This design was run with modified .lib files in place of the original ASAP7 PDK's. Gate delays, capacitances and power were changed (see the excerpt below), so these are not the results of the original ASAP7. The PDK's .lef, .gds and wire RC files are unchanged.

$ cat config.mk
export PLATFORM = asap7
export DESIGN_NAME = tempsense_ctrl
export DESIGN_NICKNAME = d
export VERILOG_FILES = /design/src/rtl/tempsense_pkg.sv /design/src/rtl/tempsense_sync.sv /design/src/rtl/tempsense_ctrl.sv
export SDC_FILE = /design/constraint.sdc
export NUM_CORES = 1
export LEC_CHECK = 0
export BUFFER_PORTS_ARGS = -buffer_cell BUFx2_ASAP7_75t_R
export CAP_MARGIN = 15
export CORE_UTILIZATION = 52
export CORNER = TC
export DETAILED_ROUTE_END_ITERATION = 10
export GPL_TIMING_DRIVEN = 0
export PLACE_DENSITY = 0.78
export SETUP_SLACK_MARGIN = 20.0
export SYNTH_ARGS = -nofsm -noshare
export SYNTH_HDL_FRONTEND = slang
export SYNTH_SLANG_ARGS = --single-unit
export TC_NLDM_LIB_FILES = /design/modified/asap7sc7p5t_AO_RVT_TT_nldm_211120.lib /design/modified/asap7sc7p5t_INVBUF_RVT_TT_nldm_220122.lib /design/modified/asap7sc7p5t_OA_RVT_TT_nldm_211120.lib /design/modified/asap7sc7p5t_SIMPLE_RVT_TT_nldm_211120.lib /design/modified/asap7sc7p5t_SEQ_RVT_TT_nldm_220123.lib
$ cat constraint.sdc
# times in ps, capacitances in fF
create_clock -name clk -period 185 [get_ports clk]
set_input_delay 9.25 -clock clk [delete_from_list [all_inputs] [get_ports clk]]
set_output_delay 9.25 -clock clk [all_outputs]
set_load 10 [all_outputs]
$ cat src/rtl/tempsense_pkg.sv
// Shared types and helpers for the delay-based temperature sensor controller.
package tempsense_pkg;

    typedef enum logic [2:0] {
        S_IDLE  = 3'd0,
        S_PRE   = 3'd1,
        S_TRANS = 3'd2,
        S_MEAS  = 3'd3,
        S_DONE  = 3'd4
    } state_t;

    function automatic int calc_ch_w(input int n);
        return ($clog2(n) > 1) ? $clog2(n) : 1;
    endfunction

    function automatic logic [31:0] vmax(input int n);
        return (n >= 32) ? 32'hFFFF_FFFF : ((32'd1 << n) - 32'd1);
    endfunction

    function automatic logic [31:0] vmin();
        return 32'd0;
    endfunction

endpackage

$ cat src/rtl/tempsense_sync.sv
// Two-flop synchroniser for one sensor output, followed by a rising-edge detector.
module tempsense_sync (
    input  logic clk,
    input  logic reset_n,
    input  logic i_async,
    output logic o_rise
);

    logic r_s1, r_s2, r_s3;

    always_ff @(posedge clk or negedge reset_n) begin
        if (!reset_n) begin
            r_s1 <= 1'b0;
            r_s2 <= 1'b0;
            r_s3 <= 1'b0;
        end else begin
            r_s1 <= i_async;
            r_s2 <= r_s1;
            r_s3 <= r_s2;
        end
    end

    // A line already high before measurement never yields a pulse here.
    assign o_rise = r_s2 & ~r_s3;

endmodule

$ cat src/rtl/tempsense_ctrl.sv
// Sequences sensor channels through precharge/transition/measure and digitises
// the sensor delay as a saturating cycle count.
module tempsense_ctrl
    import tempsense_pkg::*;
#(
    parameter int N_VDAC = 5,
    parameter int N_CH   = 2,
    parameter int CNT_W  = 12,
    parameter int PH_W   = 4,
    parameter int CH_W   = calc_ch_w(N_CH)
) (
    input  logic              clk,
    input  logic              reset_n,
    input  logic              i_start,
    input  logic              i_continuous,
    input  logic [CH_W-1:0]   i_ch_sel,
    input  logic [N_VDAC-1:0] i_dac_cfg,
    input  logic [PH_W-1:0]   i_pre_cycles,
    input  logic [PH_W-1:0]   i_trans_cycles,
    input  logic              i_quick_transition,
    input  logic [N_CH-1:0]   i_tempdelay,
    output logic [N_VDAC-1:0] o_dac_data,
    output logic [N_CH-1:0]   o_dac_en,
    output logic [N_CH-1:0]   o_precharge_n,
    output logic [CNT_W-1:0]  o_result,
    output logic [CH_W-1:0]   o_result_ch,
    output logic              o_valid,
    output logic              o_timeout,
    output logic              o_busy,
    output logic [2:0]        o_state
);

    localparam logic [N_VDAC-1:0] VMAX    = N_VDAC'(vmax(N_VDAC));
    localparam logic [N_VDAC-1:0] VMIN    = N_VDAC'(vmin());
    localparam logic [CNT_W-1:0]  CNT_MAX = '1;
    localparam logic [CH_W:0]     N_CH_V  = (CH_W+1)'(N_CH);
    localparam int                RW      = 2**CH_W;

    state_t             r_state, w_state_nxt;
    logic [CH_W-1:0]    r_ch, w_ch_nxt, w_ch_inc;
    logic [PH_W-1:0]    r_ph, w_ph_nxt;
    logic [CNT_W-1:0]   r_cnt, w_cnt_nxt, w_cnt_inc;
    logic [N_CH-1:0]    w_rise, w_oh_nxt, w_dac_en, w_pre_n;
    logic [RW-1:0]      w_rise_pad;
    logic [N_VDAC-1:0]  w_dac;
    logic               w_sel_ok;

    for (genvar g = 0; g < N_CH; g++) begin : g_sync
        tempsense_sync u_sync (
            .clk     (clk),
            .reset_n (reset_n),
            .i_async (i_tempdelay[g]),
            .o_rise  (w_rise[g])
        );
    end

    assign w_rise_pad = RW'(w_rise);
    assign w_sel_ok   = ({1'b0, i_ch_sel} < N_CH_V);
    assign w_ch_inc   = ({1'b0, r_ch} == N_CH_V - 1'b1) ? '0 : r_ch + 1'b1;
    assign w_cnt_inc  = (r_cnt == CNT_MAX) ? r_cnt : r_cnt + 1'b1;
    assign w_oh_nxt   = N_CH'(1) << w_ch_nxt;
    assign o_state    = r_state;

    always_comb begin
        w_state_nxt = r_state;
        w_ch_nxt    = r_ch;
        w_ph_nxt    = r_ph;
        w_cnt_nxt   = r_cnt;
        case (r_state)
            S_IDLE: if (i_start) begin
                w_state_nxt = S_PRE;
                w_ch_nxt    = w_sel_ok ? i_ch_sel : '0;
                w_ph_nxt    = i_pre_cycles;
            end
            S_PRE: if (r_ph == '0) begin
                w_state_nxt = S_TRANS;
                w_ph_nxt    = i_trans_cycles;
                w_cnt_nxt   = '0;
            end else begin
                w_ph_nxt = r_ph - 1'b1;
            end
            S_TRANS: begin
                w_cnt_nxt = w_cnt_inc;
                if (r_ph == '0) w_state_nxt = S_MEAS;
                else            w_ph_nxt    = r_ph - 1'b1;
            end
            S_MEAS: begin
                w_cnt_nxt = w_cnt_inc;
                if (w_rise_pad[r_ch] || w_cnt_inc == CNT_MAX) w_state_nxt = S_DONE;
            end
            S_DONE: if (i_continuous) begin
                w_state_nxt = S_PRE;
                w_ch_nxt    = w_ch_inc;
                w_ph_nxt    = i_pre_cycles;
            end else begin
                w_state_nxt = S_IDLE;
            end
            default: w_state_nxt = S_IDLE;
        endcase
    end

    // Outputs are decoded from the next state so the registered copies line up with r_state.
    always_comb begin
        w_dac_en = '0;
        w_pre_n  = '0;
        w_dac    = VMAX;
        case (w_state_nxt)
            S_PRE, S_DONE: w_dac_en = w_oh_nxt;
            S_TRANS: begin
                w_dac_en = w_oh_nxt;
                w_pre_n  = w_oh_nxt;
                w_dac    = (i_quick_transition && r_state == S_TRANS) ? i_dac_cfg : VMIN;
            end
            S_MEAS: begin
                w_dac_en = w_oh_nxt;
                w_pre_n  = w_oh_nxt;
                w_dac    = i_dac_cfg;
            end
            default: ;
        endcase
    end

    always_ff @(posedge clk or negedge reset_n) begin
        if (!reset_n) begin
            r_state       <= S_IDLE;
            r_ch          <= '0;
            r_ph          <= '0;
            r_cnt         <= '0;
            o_result      <= '0;
            o_result_ch   <= '0;
            o_timeout     <= 1'b0;
            o_valid       <= 1'b0;
            o_busy        <= 1'b0;
            o_dac_en      <= '0;
            o_precharge_n <= '0;
            o_dac_data    <= VMAX;
        end else begin
            r_state       <= w_state_nxt;
            r_ch          <= w_ch_nxt;
            r_ph          <= w_ph_nxt;
            r_cnt         <= w_cnt_nxt;
            o_valid       <= (w_state_nxt == S_DONE);
            o_busy        <= (w_state_nxt != S_IDLE);
            o_dac_en      <= w_dac_en;
            o_precharge_n <= w_pre_n;
            o_dac_data    <= w_dac;
            if (r_state == S_MEAS && w_state_nxt == S_DONE) begin
                o_result    <= w_cnt_inc;
                o_result_ch <= r_ch;
                o_timeout   <= (w_cnt_inc == CNT_MAX);
            end
        end
    end

endmodule

$ cat asap7_excerpts/config.mk
# Some lines of asap7/config.mk
# A value set with ?= is a default, which the design's own settings replace.
export DONT_USE_CELLS          = *x1p*_ASAP7* *xp*_ASAP7*
export DONT_USE_CELLS          += SDF* ICG*
export MIN_ROUTING_LAYER       ?= M2
export MIN_CLK_ROUTING_LAYER   ?= M4
export MAX_ROUTING_LAYER       ?= M7
$ cat asap7_excerpts/tech.lef
# Some lines of asap7/lef/asap7_tech_1x_201209.lef
LAYER M2
  TYPE ROUTING ;
  DIRECTION HORIZONTAL ;
  WIDTH 0.018 ;
  PITCH 0.045 0.036 ;
END M2
LAYER M3
  TYPE ROUTING ;
  DIRECTION VERTICAL ;
  PITCH 0.036 ;
  WIDTH 0.018 ;
END M3
LAYER M4
  TYPE ROUTING ;
  DIRECTION HORIZONTAL ;
  PITCH 0.048 ;
  WIDTH 0.024 ;
END M4
LAYER M5
  TYPE ROUTING ;
  DIRECTION VERTICAL ;
  PITCH 0.048 ;
  WIDTH 0.024 ;
END M5
LAYER M6
  TYPE ROUTING ;
  DIRECTION HORIZONTAL ;
  PITCH 0.064 ;
  WIDTH 0.032 ;
END M6
LAYER M7
  TYPE ROUTING ;
  DIRECTION VERTICAL ;
  PITCH 0.064 ;
  WIDTH 0.032 ;
  TYPE ROUTING ;
  DIRECTION VERTICAL ;
END M7
# Some lines of asap7/lef/asap7sc7p5t_28_R_1x_220121a.lef
SITE asap7sc7p5t
  CLASS CORE ;
  SIZE 0.054 BY 0.270 ;
END asap7sc7p5t
$ cat asap7_excerpts/setRC.tcl
# Some lines of asap7/setRC.tcl
# Resistance in kohm and capacitance in fF, per um of wire. Final timing uses extracted values instead.
set_layer_rc -layer M2 -resistance 4.62311E-02 -capacitance 1.84542E-01
set_layer_rc -layer M3 -resistance 3.63251E-02 -capacitance 1.53955E-01
set_layer_rc -layer M4 -resistance 2.03083E-02 -capacitance 1.89434E-01
set_layer_rc -layer M5 -resistance 1.93005E-02 -capacitance 1.71593E-01
set_layer_rc -layer M6 -resistance 1.18619E-02 -capacitance 1.76146E-01
set_layer_rc -layer M7 -resistance 1.25311E-02 -capacitance 1.47030E-01
set_wire_rc -signal -resistance 3.23151E-02 -capacitance 1.73323E-01
set_wire_rc -clock -resistance 5.13971E-02 -capacitance 1.44549E-01
$ cat asap7_excerpts/modified/cells.lib
/* modified .lib: these are not the original PDK's values */
/* An excerpt, not the whole library; the values are the modified ones that the flow read. Cells:
   for some kinds of gate, the type with the most instances after synthesis of the first run. It
   also covers part of the worst setup path after synthesis of the first run. Some of that path's
   arcs have their delay table, with only the index points near the path's slews and loads. Where
   several tables fit an arc's edges, the slowest sets its delay; tables that set no delay on this
   path are left out. Further tables are examples, with their first few index points only. All files
   have the units and conditions of the first. Other cells, attributes and tables are omitted. */
/* /design/modified/asap7sc7p5t_AO_RVT_TT_nldm_211120.lib (modified) */
library (asap7sc7p5t_AO_RVT_TT_nldm_211120) {
  delay_model : table_lookup;
  capacitive_load_unit (1,ff);
  leakage_power_unit : "1pW";
  time_unit : "1ps";
  voltage_unit : "1V";
  nom_voltage : 0.7;
  lu_table_template (delay_template_7x7_x1) {
    variable_1 : input_net_transition;
    variable_2 : total_output_net_capacitance;
  }
  power_lut_template (power_template_7x7_x1) {
    variable_1 : input_transition_time;
    variable_2 : total_output_net_capacitance;
  }
  cell (AO21x1_ASAP7_75t_R) {
    area : 0.08748;
    leakage_power () {
      value : 296.053;
    }
    pin (Y) {
      direction : output;
      function : "(A1 * A2) + (B)";
      timing () {
        related_pin : "A1";
        timing_sense : positive_unate;
        timing_type : combinational;
        cell_rise (delay_template_7x7_x1) {
          index_1 ("5, 10");
          index_2 ("2.88, 5.76, 11.52");
          values ( \
            "13.5894, 19.5696, 31.4023", \
            "14.1671, 20.1555, 31.9922" \
          );
        }
      }
      internal_power () {
        related_pin : "B";
        when : "(!A1 * !A2)";
        rise_power (power_template_7x7_x1) {
          index_1 ("5, 10, 20");
          index_2 ("0.72, 1.44");
          values ( \
            "0.0859112, 0.0893571", \
            "0.0823752, 0.0856264", \
            "0.0789106, 0.0816507" \
          );
        }
      }
    }
    pin (A1) {
      direction : input;
      capacitance : 0.517103;
    }
    pin (A2) {
      direction : input;
      capacitance : 0.530119;
    }
    pin (B) {
      direction : input;
      capacitance : 0.530785;
    }
  }
}
/* /design/modified/asap7sc7p5t_INVBUF_RVT_TT_nldm_220122.lib (modified) */
library (asap7sc7p5t_INVBUF_RVT_TT_nldm_211120) {
  lu_table_template (delay_template_7x7_x1) {
    variable_1 : input_net_transition;
    variable_2 : total_output_net_capacitance;
  }
  power_lut_template (power_template_7x7_x1) {
    variable_1 : input_transition_time;
    variable_2 : total_output_net_capacitance;
  }
  cell (BUFx2_ASAP7_75t_R) {
    area : 0.0729;
    leakage_power () {
      value : 395.635;
    }
    pin (Y) {
      direction : output;
      function : "A";
      timing () {
        related_pin : "A";
        timing_sense : positive_unate;
        timing_type : combinational;
        cell_rise (delay_template_7x7_x1) {
          index_1 ("5, 10");
          index_2 ("1.44, 2.88, 5.76");
          values ( \
            "9.76929, 11.682, 15.1287", \
            "10.7948, 12.6673, 16.1771" \
          );
        }
      }
    }
    pin (A) {
      direction : input;
      capacitance : 0.384681;
    }
  }
  cell (INVx1_ASAP7_75t_R) {
    area : 0.04374;
    leakage_power () {
      value : 70.5991;
    }
    pin (Y) {
      direction : output;
      function : "!A";
      timing () {
        related_pin : "A";
        timing_sense : negative_unate;
        timing_type : combinational;
        cell_rise (delay_template_7x7_x1) {
          index_1 ("10, 20, 40");
          index_2 ("11.52, 23.04");
          values ( \
            "48.355, 90.9676", \
            "51.7393, 94.4756", \
            "58.7622, 101.33" \
          );
        }
      }
      internal_power () {
        related_pin : "A";
        rise_power (power_template_7x7_x1) {
          index_1 ("5, 10");
          index_2 ("0.72, 1.44");
          values ( \
            "0.0778086, 0.0798445", \
            "0.0743917, 0.0763123" \
          );
        }
      }
    }
    pin (A) {
      direction : input;
      capacitance : 0.458747;
    }
  }
}
/* /design/modified/asap7sc7p5t_OA_RVT_TT_nldm_211120.lib (modified) */
library (asap7sc7p5t_OA_RVT_TT_nldm_211120) {
  lu_table_template (delay_template_7x7_x1) {
    variable_1 : input_net_transition;
    variable_2 : total_output_net_capacitance;
  }
  cell (OA21x2_ASAP7_75t_R) {
    area : 0.10206;
    leakage_power () {
      value : 442.777;
    }
    pin (Y) {
      direction : output;
      function : "(A1 * B) + (A2 * B)";
      timing () {
        related_pin : "B";
        timing_sense : positive_unate;
        timing_type : combinational;
        when : "(A1 * !A2)";
        cell_rise (delay_template_7x7_x1) {
          index_1 ("5, 10");
          index_2 ("1.44, 2.88, 5.76");
          values ( \
            "20.0494, 23.4329, 29.3017", \
            "21.1081, 24.49, 30.3716" \
          );
        }
      }
    }
    pin (A1) {
      direction : input;
      capacitance : 0.393826;
    }
    pin (A2) {
      direction : input;
      capacitance : 0.415273;
    }
    pin (B) {
      direction : input;
      capacitance : 0.406584;
    }
  }
}
/* /design/modified/asap7sc7p5t_SIMPLE_RVT_TT_nldm_211120.lib (modified) */
library (asap7sc7p5t_SIMPLE_RVT_TT_nldm_211120) {
  lu_table_template (delay_template_7x7_x1) {
    variable_1 : input_net_transition;
    variable_2 : total_output_net_capacitance;
  }
  cell (AND4x1_ASAP7_75t_R) {
    area : 0.10206;
    leakage_power () {
      value : 210.973;
    }
    pin (Y) {
      direction : output;
      function : "(A * B * C * D)";
      timing () {
        related_pin : "B";
        timing_sense : positive_unate;
        timing_type : combinational;
        cell_rise (delay_template_7x7_x1) {
          index_1 ("80, 160, 320");
          index_2 ("2.88, 5.76");
          values ( \
            "50.3467, 62.1553", \
            "59.1118, 70.9748", \
            "72.4205, 84.7127" \
          );
        }
      }
    }
    pin (A) {
      direction : input;
      capacitance : 0.588674;
    }
    pin (B) {
      direction : input;
      capacitance : 0.546996;
    }
    pin (C) {
      direction : input;
      capacitance : 0.543811;
    }
    pin (D) {
      direction : input;
      capacitance : 0.562101;
    }
  }
  cell (NAND2x1_ASAP7_75t_R) {
    area : 0.08748;
    leakage_power () {
      value : 150.539;
    }
    pin (Y) {
      direction : output;
      function : "(!A) + (!B)";
      timing () {
        related_pin : "A";
        timing_sense : negative_unate;
        timing_type : combinational;
        cell_rise (delay_template_7x7_x1) {
          index_1 ("5, 10, 20");
          index_2 ("0.72, 1.44, 2.88");
          values ( \
            "6.64134, 8.53843, 12.2386", \
            "7.7392, 9.69856, 13.3864", \
            "10.0804, 12.0029, 15.7364" \
          );
        }
      }
    }
    pin (A) {
      direction : input;
      capacitance : 0.81195;
    }
    pin (B) {
      direction : input;
      capacitance : 0.812071;
    }
  }
  cell (NOR2x1_ASAP7_75t_R) {
    area : 0.08748;
    leakage_power () {
      value : 133.762;
    }
    pin (Y) {
      direction : output;
      function : "(!A * !B)";
      timing () {
        related_pin : "A";
        timing_sense : negative_unate;
        timing_type : combinational;
        cell_rise (delay_template_7x7_x1) {
          index_1 ("5, 10");
          index_2 ("0.72, 1.44, 2.88");
          values ( \
            "6.17244, 8.03836, 11.7142", \
            "7.17242, 9.05307, 12.7481" \
          );
        }
      }
    }
    pin (A) {
      direction : input;
      capacitance : 1.02139;
    }
    pin (B) {
      direction : input;
      capacitance : 1.03752;
    }
  }
  cell (OR2x2_ASAP7_75t_R) {
    area : 0.08748;
    pin (Y) {
      direction : output;
      function : "(A) + (B)";
      timing () {
        related_pin : "B";
        timing_sense : positive_unate;
        timing_type : combinational;
        cell_rise (delay_template_7x7_x1) {
          index_1 ("10, 20, 40");
          index_2 ("1.44, 2.88");
          values ( \
            "13.5116, 15.8966", \
            "15.8233, 18.1456", \
            "19.6698, 22.0416" \
          );
        }
      }
    }
    pin (A) {
      direction : input;
      capacitance : 0.410441;
    }
    pin (B) {
      direction : input;
      capacitance : 0.421819;
    }
  }
  cell (OR3x1_ASAP7_75t_R) {
    area : 0.08748;
    leakage_power () {
      value : 212.391;
    }
    pin (Y) {
      direction : output;
      function : "(A) + (B) + (C)";
    }
    pin (A) {
      direction : input;
      capacitance : 0.479122;
    }
    pin (B) {
      direction : input;
      capacitance : 0.44798;
    }
    pin (C) {
      direction : input;
      capacitance : 0.448212;
    }
  }
  cell (TIEHIx1_ASAP7_75t_R) {
    area : 0.04374;
    leakage_power () {
      value : 1.90273;
    }
    pin (H) {
      direction : output;
      function : "1";
    }
  }
  cell (XNOR2x2_ASAP7_75t_R) {
    area : 0.16038;
    leakage_power () {
      value : 648.111;
    }
    pin (Y) {
      direction : output;
      function : "(A * B) + (!A * !B)";
      timing () {
        related_pin : "A";
        timing_sense : positive_unate;
        timing_type : combinational;
        when : "B";
        cell_rise (delay_template_7x7_x1) {
          index_1 ("5, 10, 20");
          index_2 ("1.44, 2.88");
          values ( \
            "12.2893, 14.3633", \
            "12.9372, 15.0109", \
            "14.1989, 16.2657" \
          );
        }
      }
    }
    pin (A) {
      direction : input;
      capacitance : 0.885116;
    }
    pin (B) {
      direction : input;
      capacitance : 0.855717;
    }
  }
}
/* /design/modified/asap7sc7p5t_SEQ_RVT_TT_nldm_220123.lib (modified) */
library (asap7sc7p5t_SEQ_RVT_TT_nldm_220123) {
  lu_table_template (delay_template_7x7) {
    variable_1 : input_net_transition;
    variable_2 : total_output_net_capacitance;
  }
  power_lut_template (passive_power_template_7x1) {
    variable_1 : input_transition_time;
  }
  cell (DFFASRHQNx1_ASAP7_75t_R) {
    area : 0.37908;
    leakage_power () {
      value : 398.206;
    }
    pin (QN) {
      direction : output;
      function : "IQN";
      timing () {
        related_pin : "CLK";
        timing_sense : non_unate;
        timing_type : rising_edge;
        cell_fall (delay_template_7x7) {
          index_1 ("5, 10");
          index_2 ("0.72, 1.44, 2.88");
          values ( \
            "27.7276, 30.8105, 35.6245", \
            "28.6347, 31.7247, 36.5411" \
          );
        }
      }
    }
    pin (CLK) {
      direction : input;
      capacitance : 0.425867;
      internal_power () {
        when : "(!D * !RESETN * !SETN * !QN)";
        rise_power (passive_power_template_7x1) {
          index_1 ("5, 10");
          values ( \
            "0.176229, 0.174311" \
          );
        }
      }
    }
    pin (D) {
      direction : input;
      capacitance : 0.516745;
    }
    pin (RESETN) {
      direction : input;
      capacitance : 0.680607;
    }
    pin (SETN) {
      direction : input;
      capacitance : 0.993094;
    }
    ff (IQN,IQNN) {
      clear : "!SETN";
      clocked_on : "CLK";
      next_state : "!D";
      preset : "!RESETN";
    }
  }
}
(results with the modified .lib)
## Word-level counts from Yosys, hierarchy flattened

Cells that the tools add are included.
W data, S select, Z words.

| word-level totals | value |
|---|---|
| logic and storage cells | 78 |
| bits in latches | 0 |
| RAM bits | 0 |
| input bits | 21 |
| memories kept | 0 |
| register bits after elaboration | 51 |
| bits in read-only memories | 0 |
| output and inout bits | 28 |

| operators by class | value |
|---|---|
| bitwise logic cells | 4 |
| mux-type cells | 24 |
| multipliers | 0 |
| reduce and logical (&&, ||, !) cells | 13 |
| shifts and indexed selects | 1 |
| divide/modulo/power cells | 0 |
| eq/ne operators | 14 |
| add/subtract/negate cells | 3 |
| magnitude comparators | 1 |

Operators by type and width:

| kind | number |
|---|---|
| $eq A12 B12 Y1 const B | 2 |
| $mux W12 | 2 |
| $pmux W12 S2 | 1 |
| $mux W4 | 4 |
| $pmux W4 S4 | 1 |
| $pmux W3 S5 | 1 |
| $add A12 B1 Y12 const B | 1 |
| $eq A3 B2 Y1 const B | 4 |
| $mux W3 | 4 |
| $pmux W5 S2 | 1 |
| $ne A2 B2 Y1 const B | 4 |
| $eq A3 B1 Y1 const B | 2 |
| $eq A3 B3 Y1 const B | 2 |
| $mux W1 | 6 |
| $mux W5 | 1 |
| $logic_not A4 Y1 | 1 |
| $mux W2 | 2 |
| $reduce_and A4 Y1 | 1 |
| $reduce_bool A4 Y1 | 1 |
| $reduce_or A2 Y1 | 2 |
| $reduce_or A4 Y1 | 1 |
| $sub A4 B1 Y4 const B | 1 |
| $logic_not A3 Y1 | 1 |
| $reduce_bool A3 Y1 | 1 |
| other kinds (10) | 13 |

## Logic depth before layout (Yosys ltp)

Gate-level depths: netlist of the first run.

| logic depth | value |
|---|---|
| word-level depth | 10 |
| depth in mapped cells | 11 |
| depth with buffers taken out | 7 |

## Cells and area by module

From an unflattened synthesis of the first run, not the netlist that was laid out.

| unflattened totals | value |
|---|---|
| cell total of the unflattened synthesis | 289 |
| area, all modules | 40.576 µm² |

Modules (own cells, without submodules):

| module | area an instance (µm²) | seq. area each (µm²) | cells an instance | instances |
|---|---|---|---|---|
| tempsense_ctrl | 37.631 | 16.680 | 275 | 1 |
| tempsense_sync | 1.473 | 1.137 | 7 | 2 |

## Worst setup path after synthesis of the first run

Ideal clock, no wire load.

| path | value |
|---|---|
| kind | register to register |
| start point | register r_state[0] (netlist: o_state[0]) |
| end point | register r_ph[0] |
| stages on the path, launching flop included | 9 |
| path buffers | 2 |
| path slack | -44.6 ps |
| arrival | 220.1 ps |
| clock period less this slack | 229.6 ps |
| required time | 175.5 ps |
| library setup time | 9.5 ps |
| cells stage by stage | DFFASRHQNx1 -> BUFx2 -> INVx1 -> AND4x1 -> OR2x2 -> AO21x1 -> OR2x2 -> OA21x2 -> BUFx2 |

| between the ends | value |
|---|---|
| longest elaborated chain between the ends | 3 |
| elaborated cells on any way between the ends | 10 |
| classes of those cells | 6 x eq/ne; 1 x mux; 3 x reduce/logical |

Ends and longest elaborated chain:

| what | line | RTL |
|---|---|---|
| from (decl) | tempsense_ctrl.sv:39 | `state_t r_state, w_state_nxt;` |
| from (signal assigned) | tempsense_ctrl.sv:138 | `r_state <= w_state_nxt;` |
| $eq A3 B2 Y1 (tied with other cells) | tempsense_ctrl.sv:69 | `case (r_state)` |
| $reduce_bool A4 Y1 (no source line) / $ne A2 B2 Y1 (equally long branches) | -- |  |
| $reduce_and A4 Y1 (no source line) | -- |  |
| to (signal assigned) | tempsense_ctrl.sv:140 | `r_ph <= w_ph_nxt;` |
| to (decl) | tempsense_ctrl.sv:41 | `logic [PH_W-1:0] r_ph, w_ph_nxt;` |

Several ways; a longest one is shown, not always the timed one.
A chain may end at the register's enable or synchronous reset.

## Worst setup path after layout of the first run

| path | value |
|---|---|
| start point | register r_cnt[0] |
| end point | register o_result[8] |

| between the ends | value |
|---|---|
| longest elaborated chain between the ends | 8 |
| elaborated cells on any way between the ends | 9 |
| classes of those cells | 1 x add/sub; 3 x eq/ne; 3 x mux; 2 x reduce/logical |

Ends and longest elaborated chain:

| what | line | RTL |
|---|---|---|
| from (decl) | tempsense_ctrl.sv:42 | `logic [CNT_W-1:0] r_cnt, w_cnt_nxt, w_cnt_inc;` |
| from (signal assigned) | tempsense_ctrl.sv:141 | `r_cnt <= w_cnt_nxt;` |
| $add A12 B1 Y12 / $eq A12 B12 Y1 (equally long branches) | tempsense_ctrl.sv:60 | `assign w_cnt_inc = (r_cnt == CNT_MAX) ? r_cnt : r_cnt + 1'b1;` |
| $mux W12 * | tempsense_ctrl.sv:60 |  |
| $eq A12 B12 Y1 * | tempsense_ctrl.sv:89 | `if (w_rise_pad[r_ch] \|\| w_cnt_inc == CNT_MAX) w_state_nxt = S_DONE;` |
| $logic_or A1 B1 Y1 * | tempsense_ctrl.sv:89 |  |
| $mux W3 * | tempsense_ctrl.sv:89 |  |
| $pmux W3 S5 * | tempsense_ctrl.sv:69 |  |
| named net w_state_nxt[2] | tempsense_ctrl.sv:39 |  |
| $eq A3 B3 Y1 * | tempsense_ctrl.sv:147 | `if (r_state == S_MEAS && w_state_nxt == S_DONE) begin` |
| $logic_and A1 B1 Y1 * | tempsense_ctrl.sv:147 |  |
| to (signal assigned) | tempsense_ctrl.sv:148 | `o_result <= w_cnt_inc;` |
| to (decl) | tempsense_ctrl.sv:25 | `output logic [CNT_W-1:0] o_result,` |

Mark *: on every way through the listed nets, which the timed path passes. The rest lies on a longest branch.

## Use of the excerpt's cells after synthesis of the first run

Instances and area:

| cell | number | area (µm²) |
|---|---|---|
| DFFASRHQNx1 | 50 | 18.954 |
| INVx1 | 44 | 1.925 |
| AO21x1 | 23 | 2.012 |
| BUFx2 | 21 | 1.531 |
| NAND2x1 | 15 | 1.312 |
| OR3x1 | 14 | 1.225 |
| OA21x2 | 11 | 1.123 |
| NOR2x1 | 10 | 0.875 |
| OR2x2 | 9 | 0.787 |
| AND4x1 | 5 | 0.510 |
| XNOR2x2 | 2 | 0.321 |
| TIEHIx1 | 1 | 0.044 |
| types not in the excerpt (24) | 83 | 11.037 |
| total | 288 | 41.655 |

## Worst setup path after synthesis of the first run, arc by arc

Ideal clock, no wire load.

| launch | value |
|---|---|
| kind | register to register |
| clock arrival at the launching flip-flop | 0.0 ps |

Arcs:

| cell | timing arc | edge in and out | input transition (ps) | fanout | load capacitance (fF) | cell delay (ps) |
|---|---|---|---|---|---|---|
| DFFASRHQNx1 | CLK->QN | rise->fall | 0.0 | 1 | 0.38 | 25.4 |
| BUFx2 | A->Y | fall->fall | 9.6 | 8 | 5.35 | 15.7 |
| INVx1 | A->Y | fall->rise | 12.7 | 4 | 11.61 | 49.6 |
| AND4x1 | B->Y | rise->rise | 97.0 | 8 | 3.57 | 55.0 |
| OR2x2 | B->Y | rise->rise | 37.7 | 2 | 1.57 | 19.5 |
| AO21x1 | A1->Y | rise->rise | 8.6 | 6 | 3.29 | 14.9 |
| OR2x2 | B->Y | rise->rise | 17.0 | 1 | 0.41 | 13.4 |
| OA21x2 | B->Y | rise->rise | 4.7 | 1 | 0.38 | 17.5 |
| BUFx2 | A->Y | rise->rise | 7.2 | 1 | 0.52 | 9.0 |

| end of the path | value |
|---|---|
| arrival | 220.1 ps |
| required time | 175.5 ps |
| path slack | -44.6 ps |

(results with the modified .lib)
==> metrics.csv, run 1 <==
stage;metric;value;unit
drt;drt_iter0_drc;82;
timing;layout_worst_path_cycle_share;1.16;
timing;hold_violations;0;
synth;netlist_top_cells_area;DFFASRHQNx1 (46%), AO21x1 (4.8%), INVx1 (4.6%);
cells_and_area;fin_util;0.731;
setup_path;cp.arrival;234;ps
timing;worst_slack;-29.3;ps
pwr;leakagePower;109;nW
global_route;grt.total_usage;0.0826;
synth;synth_most_common_cell;DFFASRHQNx1;
setup_path;r2r.worst_path.cells;10;
timing;finalSetupTns;-516;ps
setup_path;regToRegSetupSlack;-29;ps
drt;vias;3113;
run;drv_cap;0;
timing;clock_skew;4.40;ps
synth;syn_area;41.7;µm²
cells_and_area;antenna_cells;0;
timing;fin_crit;214;ps
cells_and_area;fill_cells;380;
clock_tree;insertion_delay;31;ps
clock_tree;htree_levels;2;
floorplanning;core;77.0;µm²
clock_tree;clkTransAtPathRegs;26;ps
placed_design;gp_congestion;0.517;
pwr;ir_worst_vdd;8.39;mV
drt;post-route-drc-count;0;
setup_path;cp_data_required_time;205;ps
timing;rsz0062_at_grt;true;
setup_path;start_kind;flop;
placed_design;dpl.hpwl;542;µm
floorplanning;fp.dieH;11.0;µm
synth;ys_async_sr_fraction;1.00;
clock_tree;clockRootBuffer;BUFx2;
outcome;status;complete, but fails checks;
setup_path;worstReg2RegStart;r_cnt[0];
clock_tree;cts_tree;done;
timing;drv_slew;0;
clock_tree;clock-sinks;50;
synth;synth_area_per_cell;0.145;µm²
synth;synth_seq_area_share;0.455;
drt;avgRoutedWirePerCell;1.57;µm
synth;yosysTopAreaCell;DFFASRHQNx1;
pwr;power_density;26500;nW/µm²
synth;ys_ff_latch;50;
setup_path;path_max_fanout;5;
timing;max_freq;4670;MHz
setup_path;regToRegEndpoint;o_result[8];
setup_path;endpoint_kind;flop;
clock_tree;cts_buffers;5;
drt;vias_per_cell;6.02;
cells_and_area;area_growth;35.1;%
floorplanning;io_pins;49;
floorplanning;die_w;11.0;µm
synth;yosys_warnings;1;
global_route;grt_first_pass_wirelength;1.30;mm
synth;synth_commonest_cells;DFFASRHQNx1 (50), INVx1 (44), AO21x1 (23);
worst_hold_path;hp-class;in -> reg;
global_route;first_global_vias;2911;
cells_and_area;multiInputGateArea;18.3;µm²
global_route;grt_start_max_net_pins;51;
drt;firstDrtPassIters;3;
placed_design;port_buffers;48;
cells_and_area;regArea;19.0;µm²
floorplanning;dieArea;120;µm²
setup_path;worstSetupPathType;reg -> reg;
cells_and_area;drive_gt1_frac;0.446;
drt;final_antenna_net_count;0;
timing;worst_slew_pin_slew;129;ps
timing;slew_headroom;0.597;
setup_path;critPathLaunch;r_cnt[0];
floorplanning;rows;32;
global_route;globalRouteOverflowTotal;0;
synth;synthCells;288;
synth;synth_ff_type;DFFASRHQNx1;
synth;synth_top_area_frac;0.455;
synth;post_synth_num_cell_types;36;
timing;finalSetupViolCount;25;
clock_tree;clockBufferDepth;2;
outcome;violations;setup timing;
setup_path;crit_end;o_result[8];
floorplanning;start_util;0.541;
drt;drt_wl_total;812;µm
cells_and_area;nets;473;
==> report_power, final <==
part           total (mW)  internal, mW  switching (mW)  leakage, nW
Clock               0.134        0.0400          0.0935         1.60
Sequential          0.324         0.279          0.0444         11.7
Combinational        1.04         0.442           0.594         95.3
Total                1.49         0.761           0.732          109
==> routing by layer <==
metal	vias to the layer above	global-route usage	wire, µm
M1	1227	-	-
M4	34	0.0213	87
M3	205	0.169	411
M6	0	0	0
M5	0	0.0304	40
M2	1647	0.183	272
M7	-	0	0
==> layout make-up <==
cell class                 instances  share of cell area
clock inverter                     2             0.00337
clock buffer                       6             0.00803
buffer                            31              0.0603
inverter                          46              0.0386
multi-input combinational        160               0.325
tie                               50              0.0389
timing repair buffer             108               0.156
sequential                        50               0.337
tap                               64              0.0332
==> metrics by stage <==
step                std cells  hold WS (ps)  instance area, µm²  total power [mW]  setup slack (ps)
floorplan                 337         -4.88                44.2              1.08             -30.2
global placement          449          12.4                49.6              1.21             -37.0
detailed placement        449          12.6                49.6              1.23             -38.1
CTS                       503          1.26                54.6              1.45             -27.5
global route              517       -0.0220                56.3              1.55             -33.5
finish                    517          2.41                56.3              1.49             -29.3
==> timing repair <==
item | CTS | global route
endpoints found under the hold margin | 8 | 1
pin swaps | 17 | 16
hold buffers | 17 | 1
setup buffers | 28 | 13
resized for setup | 16 | 11
endpoints found under the setup margin | 37 | 35
gates cloned | 1 | 0
==> layout by cell type, fill, tap and decap left out, types with 4 or more instances in the layout <==
| master | instances |
|---|---|
| BUFx2 | 80 |
| DFFASRHQNx1 | 50 |
| TIEHIx1 | 50 |
| BUFx3 | 48 |
| INVx1 | 42 |
| AO21x1 | 22 |
| BUFx6f | 16 |
| OR3x1 | 14 |
| AOI21x1 | 13 |
| NAND2x1 | 12 |
| OA21x2 | 11 |
| OR2x2 | 9 |
| NOR2x1 | 9 |
| AOI211x1 | 9 |
| OAI21x1 | 7 |
| OR4x1 | 6 |
| AO211x2 | 5 |
| AND2x2 | 5 |
| AND3x1 | 4 |
| AND4x1 | 4 |
| OA211x2 | 4 |
==> cell families (layout without fill, tap and decap cells) <==
group           after synthesis  in the layout  share of synthesized area
xor+xnor                      4              4                     0.0158
buf+inv                      77            193                      0.117
flops                        50             50                      0.455
compound gates               83             83                      0.248
other cells                   1             50                    0.00105
simple gates                 73             73                      0.163
==> worst min path at each step <==
stage | from | cells past startpoint | endpoint | slack, ps
4_1_cts | i_pre_cycles[1] | 3 | r_ph[1] | 1
5_1_grt | i_trans_cycles[1] | 3 | r_ph[1] | -0.02
3_3_place_gp | i_tempdelay[0] | 1 | g_sync[0].u_sync.r_s1 | 12
3_5_place_dp | i_tempdelay[0] | 1 | g_sync[0].u_sync.r_s1 | 13
2_1_floorplan | reset_n | 0 | o_dac_data[0] | -5
6_report | i_trans_cycles[1] | 3 | r_ph[1] | 2
==> flip-flops by register name, summed over array words and instances (netlist names), 2 cells and up <==
| signal | cells |
|---|---|
| g_sync.u_sync.r_s1 | 2 |
| g_sync.u_sync.r_s2 | 2 |
| r_cnt | 12 |
| o_result | 12 |
| o_dac_en | 2 |
| o_dac_data | 5 |
| r_ph | 4 |
| g_sync.u_sync.r_s3 | 2 |
| o_precharge_n | 2 |
| o_state | 2 |
==> worst max-delay path, cell delays in order, from the launching register on <==
cell	delay [ps]
DFFASRHQNx1	32
BUFx6f	10
OR4x1	30
OA31x2	26
OA22x2	24
OR4x1	25
BUFx6f	10
AO21x2	14
INVx5	6
OA21x2	18
BUFx6f	8
Power figures use the tool's default switching activity.
==> inputs of run 2 (changes only) <==
--- a/config.mk
+++ b/config.mk
@@ -5,13 +5,13 @@
 export SDC_FILE = /design/constraint.sdc
 export NUM_CORES = 1
 export LEC_CHECK = 0
+export ABC_AREA = 1
 export BUFFER_PORTS_ARGS = -buffer_cell BUFx2_ASAP7_75t_R
 export CAP_MARGIN = 15
-export CORE_UTILIZATION = 52
+export CORE_UTILIZATION = 40
 export CORNER = TC
 export DETAILED_ROUTE_END_ITERATION = 10
 export GPL_TIMING_DRIVEN = 0
-export PLACE_DENSITY = 0.78
 export SETUP_SLACK_MARGIN = 20.0
 export SYNTH_ARGS = -nofsm -noshare
 export SYNTH_HDL_FRONTEND = slang
(results with the modified .lib)
==> run 2 against run 1 <==
The run still ends with setup timing unresolved. Via count is 3.4% lower. Global-route usage is 1.3 points lower. Cell area is 3.3% higher. Count of clock-buffer cells in the layout is 1 lower. Register-to-register slack better by 28 ps. Synthesized cell count is 2.4% higher. Clock power is 10% higher. Critical endpoint is now o_precharge_n[0].
==> metrics.csv, run 2 <==
stage;metric;value;unit;change
outcome;status;complete, but fails checks;;
outcome;violations;setup timing;;
clock_tree;cts_tree;done;;
cells_and_area;drive_gt1_frac;0.442;;-0.00425
setup_path;critPathLaunch;r_cnt[0];;
worst_hold_path;holdCritStartpoint;i_pre_cycles[3];;
cells_and_area;nets;500;;+5.7%
cells_and_area;area_growth;42.3;%;
synth;yosysTopAreaCell;DFFASRHQNx1;;
floorplanning;rows;37;;+16%
setup_path;worstReg2RegStart;r_cnt[0];;
global_route;grt_start_max_net_pins;51;;unchanged
setup_path;start_kind;flop;;
synth;ys_ff_latch;50;;unchanged
cells_and_area;layout_commonest_cell;BUFx2;;
setup_path;cpMostUsedCell;BUFx3;;
timing;drv_slew;0;;unchanged
setup_path;critPathSlowestCell;DFFASRHQNx1;;
drt;route.m3.wl;423;µm;+2.9%
setup_path;cp.arrival;209;ps;-25 ps
synth;post_synth_num_cell_types;32;;-11%
synth;syn_area;40.9;µm²;-1.9%
cells_and_area;top_regs;o_result (12), r_cnt (12), o_dac_data (5);;
cells_and_area;antenna_cells;0;;unchanged
placed_design;gp_congestion;0.563;;+9.0%
floorplanning;io_pins;49;;unchanged
drt;vias_per_cell;5.43;;-9.9%
pwr;power_density;24700;nW/µm²;-6.9%
setup_path;crit_chain;NOR2x2 > NAND2x2 > NOR2x2 > NAND2x2 > BUFx3 > OAI21x1 > NAND2x1 > NOR2x1 > AOI21x1 > BUFx3 > AO21x1 > BUFx3 > INVx6 > NOR2x1;;
floorplanning;start_util;0.407;;-0.134
drt;drt_wl_total;813;µm;+0.12%
global_route;grt.total_usage;0.0698;;-0.0128
placed_design;dpl.hpwl;564;µm;+4.0%
worst_hold_path;hp-class;in -> reg;;
drt;dr_wl_m4;64;µm;-26%
synth;ys_async_sr_fraction;1.00;;unchanged
setup_path;cp_data_required_time;208;ps;+4 ps
drt;drt-m2-wl;304;µm;+12%
clock_tree;clkTransAtPathRegs;28;ps;+2 ps
synth;synth_area_per_cell;0.139;µm²;-4.2%
clock_tree;clockBufferDepth;2;;unchanged
timing;finalSetupViolCount;2;;-92%
timing;worst_slack;-1.09;ps;+28.3 ps
cells_and_area;fill_cells;566;;+49%
pwr;ir_worst_vdd;6.90;mV;-18%
timing;whs;3.20;ps;+0.790 ps
pwr;fin_total_pwr;1.44;mW;-3.8%
pwr;leakagePower;117;nW;+7.6%
timing;worst_slew_pin_slew;130;ps;+0.900 ps
placed_design;pre_cts_ws;-31.9;ps;+6.18 ps
timing;hold_violations;0;;unchanged
drt;post-route-drc-count;0;;unchanged
setup_path;path_max_fanout;7;;+2
setup_path;worstSetupPathType;reg -> reg;;
synth;synth_top_area_frac;0.464;;+0.00860
placed_design;port_buffers;48;;unchanged
timing;clock_skew;4.62;ps;+0.228 ps
timing;max_freq;5370;MHz;+15%
timing;rsz0062_at_grt;true;;
setup_path;max_stage_delay;38;ps;+6 ps
floorplanning;core;100;µm²;+30%
clock_tree;insertion_delay;33;ps;+2 ps
setup_path;cp_num_buf_inv;4;;unchanged
timing;slew_headroom;0.594;;-0.00281
floorplanning;dieArea;147;µm²;+22%
timing;fin_crit;186;ps;-28.3 ps
cells_and_area;fin_util;0.580;;-0.151
drt;avgRoutedWirePerCell;1.47;µm;-6.6%
drt;firstDrtPassIters;2;;-1
global_route;grt_first_pass_wirelength;1.35;mm;+3.8%
run;drv_cap;0;;unchanged
floorplanning;fp.dieH;12.1;µm;+11%
cells_and_area;final_cell_mix;BUFx2 (94), INVx1 (52), DFFASRHQNx1 (50), TIEHIx1 (50), BUFx3 (43);;
synth;synth_most_common_cell;INVx1;;
setup_path;critPathTopFamily;simple AND/OR/NAND/NOR gates;;
drt;final_antenna_net_count;0;;unchanged
timing;finalSetupTns;-2.13;ps;+514 ps
clock_tree;cts_buffers;5;;unchanged
synth;synth_ff_type;DFFASRHQNx1;;
floorplanning;die_w;12.1;µm;+11%
synth;synth_commonest_cells;INVx1 (59), DFFASRHQNx1 (50), NOR2x1 (32);;
clock_tree;htree_levels;2;;unchanged
global_route;first_global_vias;2927;;+0.55%
synth;synthCells;295;;+2.4%
synth;synth_seq_area_share;0.464;;+0.00860
timing;layout_worst_path_cycle_share;1.01;;-0.153
drt;vias;3006;;-3.4%
setup_path;endpoint_kind;flop;;
global_route;globalRouteOverflowTotal;0;;unchanged
synth;yosys_warnings;1;;unchanged
synth;netlist_top_cells_area;DFFASRHQNx1 (46%), NOR2x1 (6.8%), AO21x1 (6.4%);;
clock_tree;clock-sinks;50;;unchanged
drt;drt_iter0_drc;85;;+3.7%
clock_tree;clockRootBuffer;BUFx2;;
-- run 2: cell count changes in the layout (fill, tap and decap cells not counted), moves of 9 or more --
| cell | delta |
|---|---|
| NOR2x2 | +15 |
| BUFx2 | +14 |
| OR3x1 | -12 |
| INVx1 | +10 |
| NOR2x1 | +14 |
| OR2x2 | -9 |
-- run 2: final timing paths --
path | endpoint | slack, ps | cells after the start
min in group asynchronous | o_result[5] | 3 | 1
min reg2reg | g_sync[0].u_sync.r_s2 | 25 | 1
max reg2reg | o_precharge_n[0] | -1 | 14
max | o_precharge_n[0] | -1 | 14
max in group asynchronous | o_dac_data[2] | 137 | 1
min | r_ph[3] | 3 | 5
-- run 2: layer usage --
metal	GRT usage	part of all wire
M2	0.148	0.37
M3	0.147	0.52
M4	0.0281	0.079
M5	0.0179	0.026
M6	0	0
M7	0	0
-- run 2: area by class of cell --
type | count | area, µm² | area share
Inverter | 66 | 3.41 | 0.0586
Sequential cell | 50 | 19.0 | 0.326
Buffer | 19 | 1.95 | 0.0336
Tie cell | 50 | 2.19 | 0.0376
Multi-Input combinational cell | 159 | 17.9 | 0.309
Tap cell | 74 | 2.16 | 0.0371
Clock inverter | 3 | 0.408 | 0.00702
Clock buffer | 5 | 0.365 | 0.00627
Timing Repair Buffer | 128 | 10.8 | 0.185
-- run 2: logic make-up (layout without fill, tap and decap cells) --
| group | Yosys count | after routing | synth area share |
|---|---|---|---|
| buffers and inverters | 85 | 221 | 0.116 |
| AO/OA/AOI/OAI | 73 | 73 | 0.197 |
| XOR/XNOR | 7 | 7 | 0.0275 |
| AND/OR/NAND/NOR | 79 | 79 | 0.194 |
| other | 1 | 50 | 0.00107 |
| flip-flops | 50 | 50 | 0.464 |
-- run 2: stage by stage --
step | cell area, µm² | instances
after global placement | 49.1 | 466
final | 58.2 | 554
after floorplan | 43.4 | 344
after detailed placement | 49.1 | 466
after global routing | 58.2 | 554
after CTS | 56.1 | 535
-- run 2: what timing repair did --
action                     4_1_cts  5_1_grt
hold endpoints to repair        11        6
resized for setup               28       11
setup buffers                   36       12
gates cloned                     2        1
pin swaps                       22       20
setup endpoints to repair       33       31
hold buffers                    23        6
-- run 2: report_power, final --
group	internal [mW]	total [mW]	switching, mW
logic	0.399	1.00	0.601
registers	0.245	0.289	0.0440
clock network	0.0374	0.148	0.111
-- run 2: worst reg2reg max path, delay by kind of cell (launching register included) --
family | cells | stage delay, ps
flops | 1 | 38
compound gates | 3 | 32
simple gates | 7 | 68
buf+inv | 4 | 41
==> inputs of run 3 (changes only) <==
--- a/config.mk
+++ b/config.mk
@@ -8,11 +8,14 @@
 export ABC_AREA = 1
 export BUFFER_PORTS_ARGS = -buffer_cell BUFx2_ASAP7_75t_R
 export CAP_MARGIN = 15
-export CORE_UTILIZATION = 40
+export CORE_UTILIZATION = 45
 export CORNER = TC
+export CTS_BUF_LIST = BUFx4_ASAP7_75t_R
 export DETAILED_ROUTE_END_ITERATION = 10
 export GPL_TIMING_DRIVEN = 0
+export PLACE_DENSITY = 0.7
 export SETUP_SLACK_MARGIN = 20.0
+export SLEW_MARGIN = 20
 export SYNTH_ARGS = -nofsm -noshare
 export SYNTH_HDL_FRONTEND = slang
 export SYNTH_SLANG_ARGS = --single-unit
(results with the modified .lib)
==> run 3 against run 2 <==
The flow still finishes with violations (setup timing). Worst setup slack worse by 0.11 ps. Global-route usage increased by 0.66 points. First-iteration DRC count down 2.4%. Critical path type unchanged. Largest cell class unchanged. Highest routed layer unchanged.
==> metrics.csv, run 3 (synthesis results as in run 2) <==
stage;metric;value;unit;change
run;drv_cap;0;;unchanged
setup_path;critPathSlowestCell;DFFASRHQNx1;;
floorplanning;fp.dieH;11.5;µm;-4.8%
clock_tree;clock-sinks;50;;unchanged
cells_and_area;nets;489;;-2.2%
drt;avgRoutedWirePerCell;1.48;µm;+0.63%
outcome;status;complete, but fails checks;;
cells_and_area;final_design_area_no_fill;57.8;µm²;-0.63%
floorplanning;rows;35;;-5.4%
setup_path;path_max_fanout;7;;unchanged
pwr;ir_worst_vdd;7.73;mV;+12%
pwr;power_density;25500;nW/µm²;+3.4%
placed_design;port_buffers;48;;unchanged
cells_and_area;layout_commonest_cell;BUFx2;;
global_route;grt_start_max_net_pins;51;;unchanged
worst_hold_path;hp-class;in -> async;;
drt;vias_per_cell;5.54;;+2.1%
drt;vias;2987;;-0.63%
drt;drt_wl_total;796;µm;-2.1%
clock_tree;clockRootBuffer;BUFx4;;
timing;fin_crit;186;ps;+0.113 ps
floorplanning;core;89.8;µm²;-10%
setup_path;endpoint_kind;flop;;
timing;clock_skew;2.30;ps;-2.32 ps
global_route;grt.total_usage;0.0763;;+0.00656
drt;post-route-drc-count;0;;unchanged
timing;rsz0062_at_grt;true;;
timing;finalSetupViolCount;6;;+4
clock_tree;cts_buffers;5;;unchanged
floorplanning;io_pins;49;;unchanged
floorplanning;start_util;0.455;;+0.0478
setup_path;worstSetupPathType;reg -> reg;;
global_route;globalRouteOverflowTotal;0;;unchanged
floorplanning;die_w;11.5;µm;-4.8%
clock_tree;htree_levels;2;;unchanged
setup_path;cp.arrival;209;ps;about the same
timing;max_freq;5370;MHz;about the same
setup_path;crit_chain;NOR2x2 > NAND2x2 > NOR2x2 > BUFx6f > XOR2x2 > AOI21x1 > NAND2x1 > NOR2x1 > AOI21x1 > BUFx6f > AO21x1 > BUFx3 > INVx6 > NOR2x1;;
drt;final_antenna_net_count;0;;unchanged
cells_and_area;antenna_cells;0;;unchanged
outcome;violations;setup timing;;
placed_design;place_area;48.9;µm²;-0.24%
cells_and_area;regArea;19.0;µm²;unchanged
timing;drv_slew;0;;unchanged
cells_and_area;drive_gt1_frac;0.426;;-0.0152
timing;worst_slack;-1.20;ps;-0.113 ps
timing;layout_worst_path_cycle_share;1.01;;about the same
cells_and_area;top_regs;o_result (12), r_cnt (12), o_dac_data (5);;
global_route;first_global_vias;2960;;+1.1%
cells_and_area;fill_cells;486;;-14%
clock_tree;clkTransAtPathRegs;17;ps;-11 ps
cells_and_area;multiInputGateArea;17.9;µm²;-0.32%
timing;slew_headroom;0.584;;-0.0105
floorplanning;dieArea;133;µm²;-9.3%
drt;firstDrtPassIters;2;;unchanged
setup_path;start_kind;flop;;
drt;drt_iter0_drc;83;;-2.4%
pwr;leakagePower;115;nW;-1.9%
global_route;grt_first_pass_wirelength;1.34;mm;-0.74%
setup_path;max_stage_delay;36;ps;-2 ps
cells_and_area;final_cell_mix;BUFx2 (82), INVx1 (52), DFFASRHQNx1 (50), TIEHIx1 (50), BUFx3 (36);;
placed_design;dpl.hpwl;540;µm;-4.3%
cells_and_area;area_growth;41.4;%;
clock_tree;cts_tree;done;;
timing;worst_slew_pin_slew;133;ps;+3.35 ps
placed_design;gp_congestion;0.570;;+1.2%
timing;hold_violations;0;;unchanged
clock_tree;insertion_delay;32;ps;about the same
timing;finalSetupTns;-3.20;ps;-1.07 ps
setup_path;cp_data_required_time;208;ps;about the same
clock_tree;clockBufferDepth;2;;unchanged
run 3: what timing repair did:
| item | CTS | global route |
|---|---|---|
| cloned | 2 | 0 |
| pin swaps | 22 | 8 |
| hold buffers | 20 | 1 |
| endpoints found under the setup margin | 33 | 33 |
| gates resized for setup | 22 | 14 |
| setup buffers | 41 | 5 |
| endpoints found under the hold margin | 11 | 1 |
run 3: report_power, final:
part	switching (mW)	total, mW	internal, mW	leakage (nW)
sequential	0.0461	0.292	0.246	11.2
combinational	0.603	1.02	0.413	101
clock	0.109	0.168	0.0588	2.43
total	0.758	1.48	0.717	115
run 3: final cells by class:
class | instances | share of cell area
tap | 70 | 0.0353
multi-input combinational | 159 | 0.309
sequential | 50 | 0.328
clock inverter | 3 | 0.0131
inverter | 66 | 0.0588
clock buffer | 5 | 0.00883
buffer | 19 | 0.0335
tie | 50 | 0.0378
timing repair buffer | 117 | 0.175
run 3: metrics by stage:
| step | util | hold slack, ps | cells | total power, mW | worst slack (ps) |
|---|---|---|---|---|---|
| after global placement | 0.545 | 12.5 | 462 | 1.14 | -28.6 |
| after global routing | 0.644 | 2.68 | 539 | 1.54 | -7.12 |
| after detailed placement | 0.545 | 12.5 | 462 | 1.15 | -30.3 |
| final | 0.644 | 2.23 | 539 | 1.48 | -1.20 |
| after floorplan | - | -4.88 | 344 | 1.02 | -11.3 |
| after CTS | 0.632 | 1.16 | 533 | 1.45 | 1.97 |
run 3: final timing paths:
path / from / endpoint / slack [ps] / cells after the start
setup / recovery: r_cnt[1] / o_precharge_n[1] / -1 / 14
hold / removal: reset_n / o_result[6] / 2 / 1
setup reg to reg: r_cnt[1] / o_precharge_n[1] / -1 / 14
hold reg to reg: g_sync[1].u_sync.r_s1 / g_sync[1].u_sync.r_s2 / 26 / 1
max in group asynchronous: reset_n / o_dac_data[0] / 136 / 1
min in group clk: i_quick_transition / o_dac_data[4] / 3 / 4
run 3: layer usage:
layer | track usage | vias up | routed length, µm
M2 | 0.153 | 1630 | 269
M1 | - | 1207 | -
M4 | 0.0299 | 17 | 81
M7 | 0 | - | 0
M6 | 0 | 0 | 0
M5 | 0.0158 | 0 | 13
M3 | 0.171 | 133 | 431
run 3: worst max-delay path: cells and delay by family, from the launching register on:
kind                   cells  cell delay, ps
AO/OA/AOI/OAI              3              26
XOR/XNOR                   1              18
buffers and inverters      4              39
flip-flops                 1              36
AND/OR/NAND/NOR            6              54
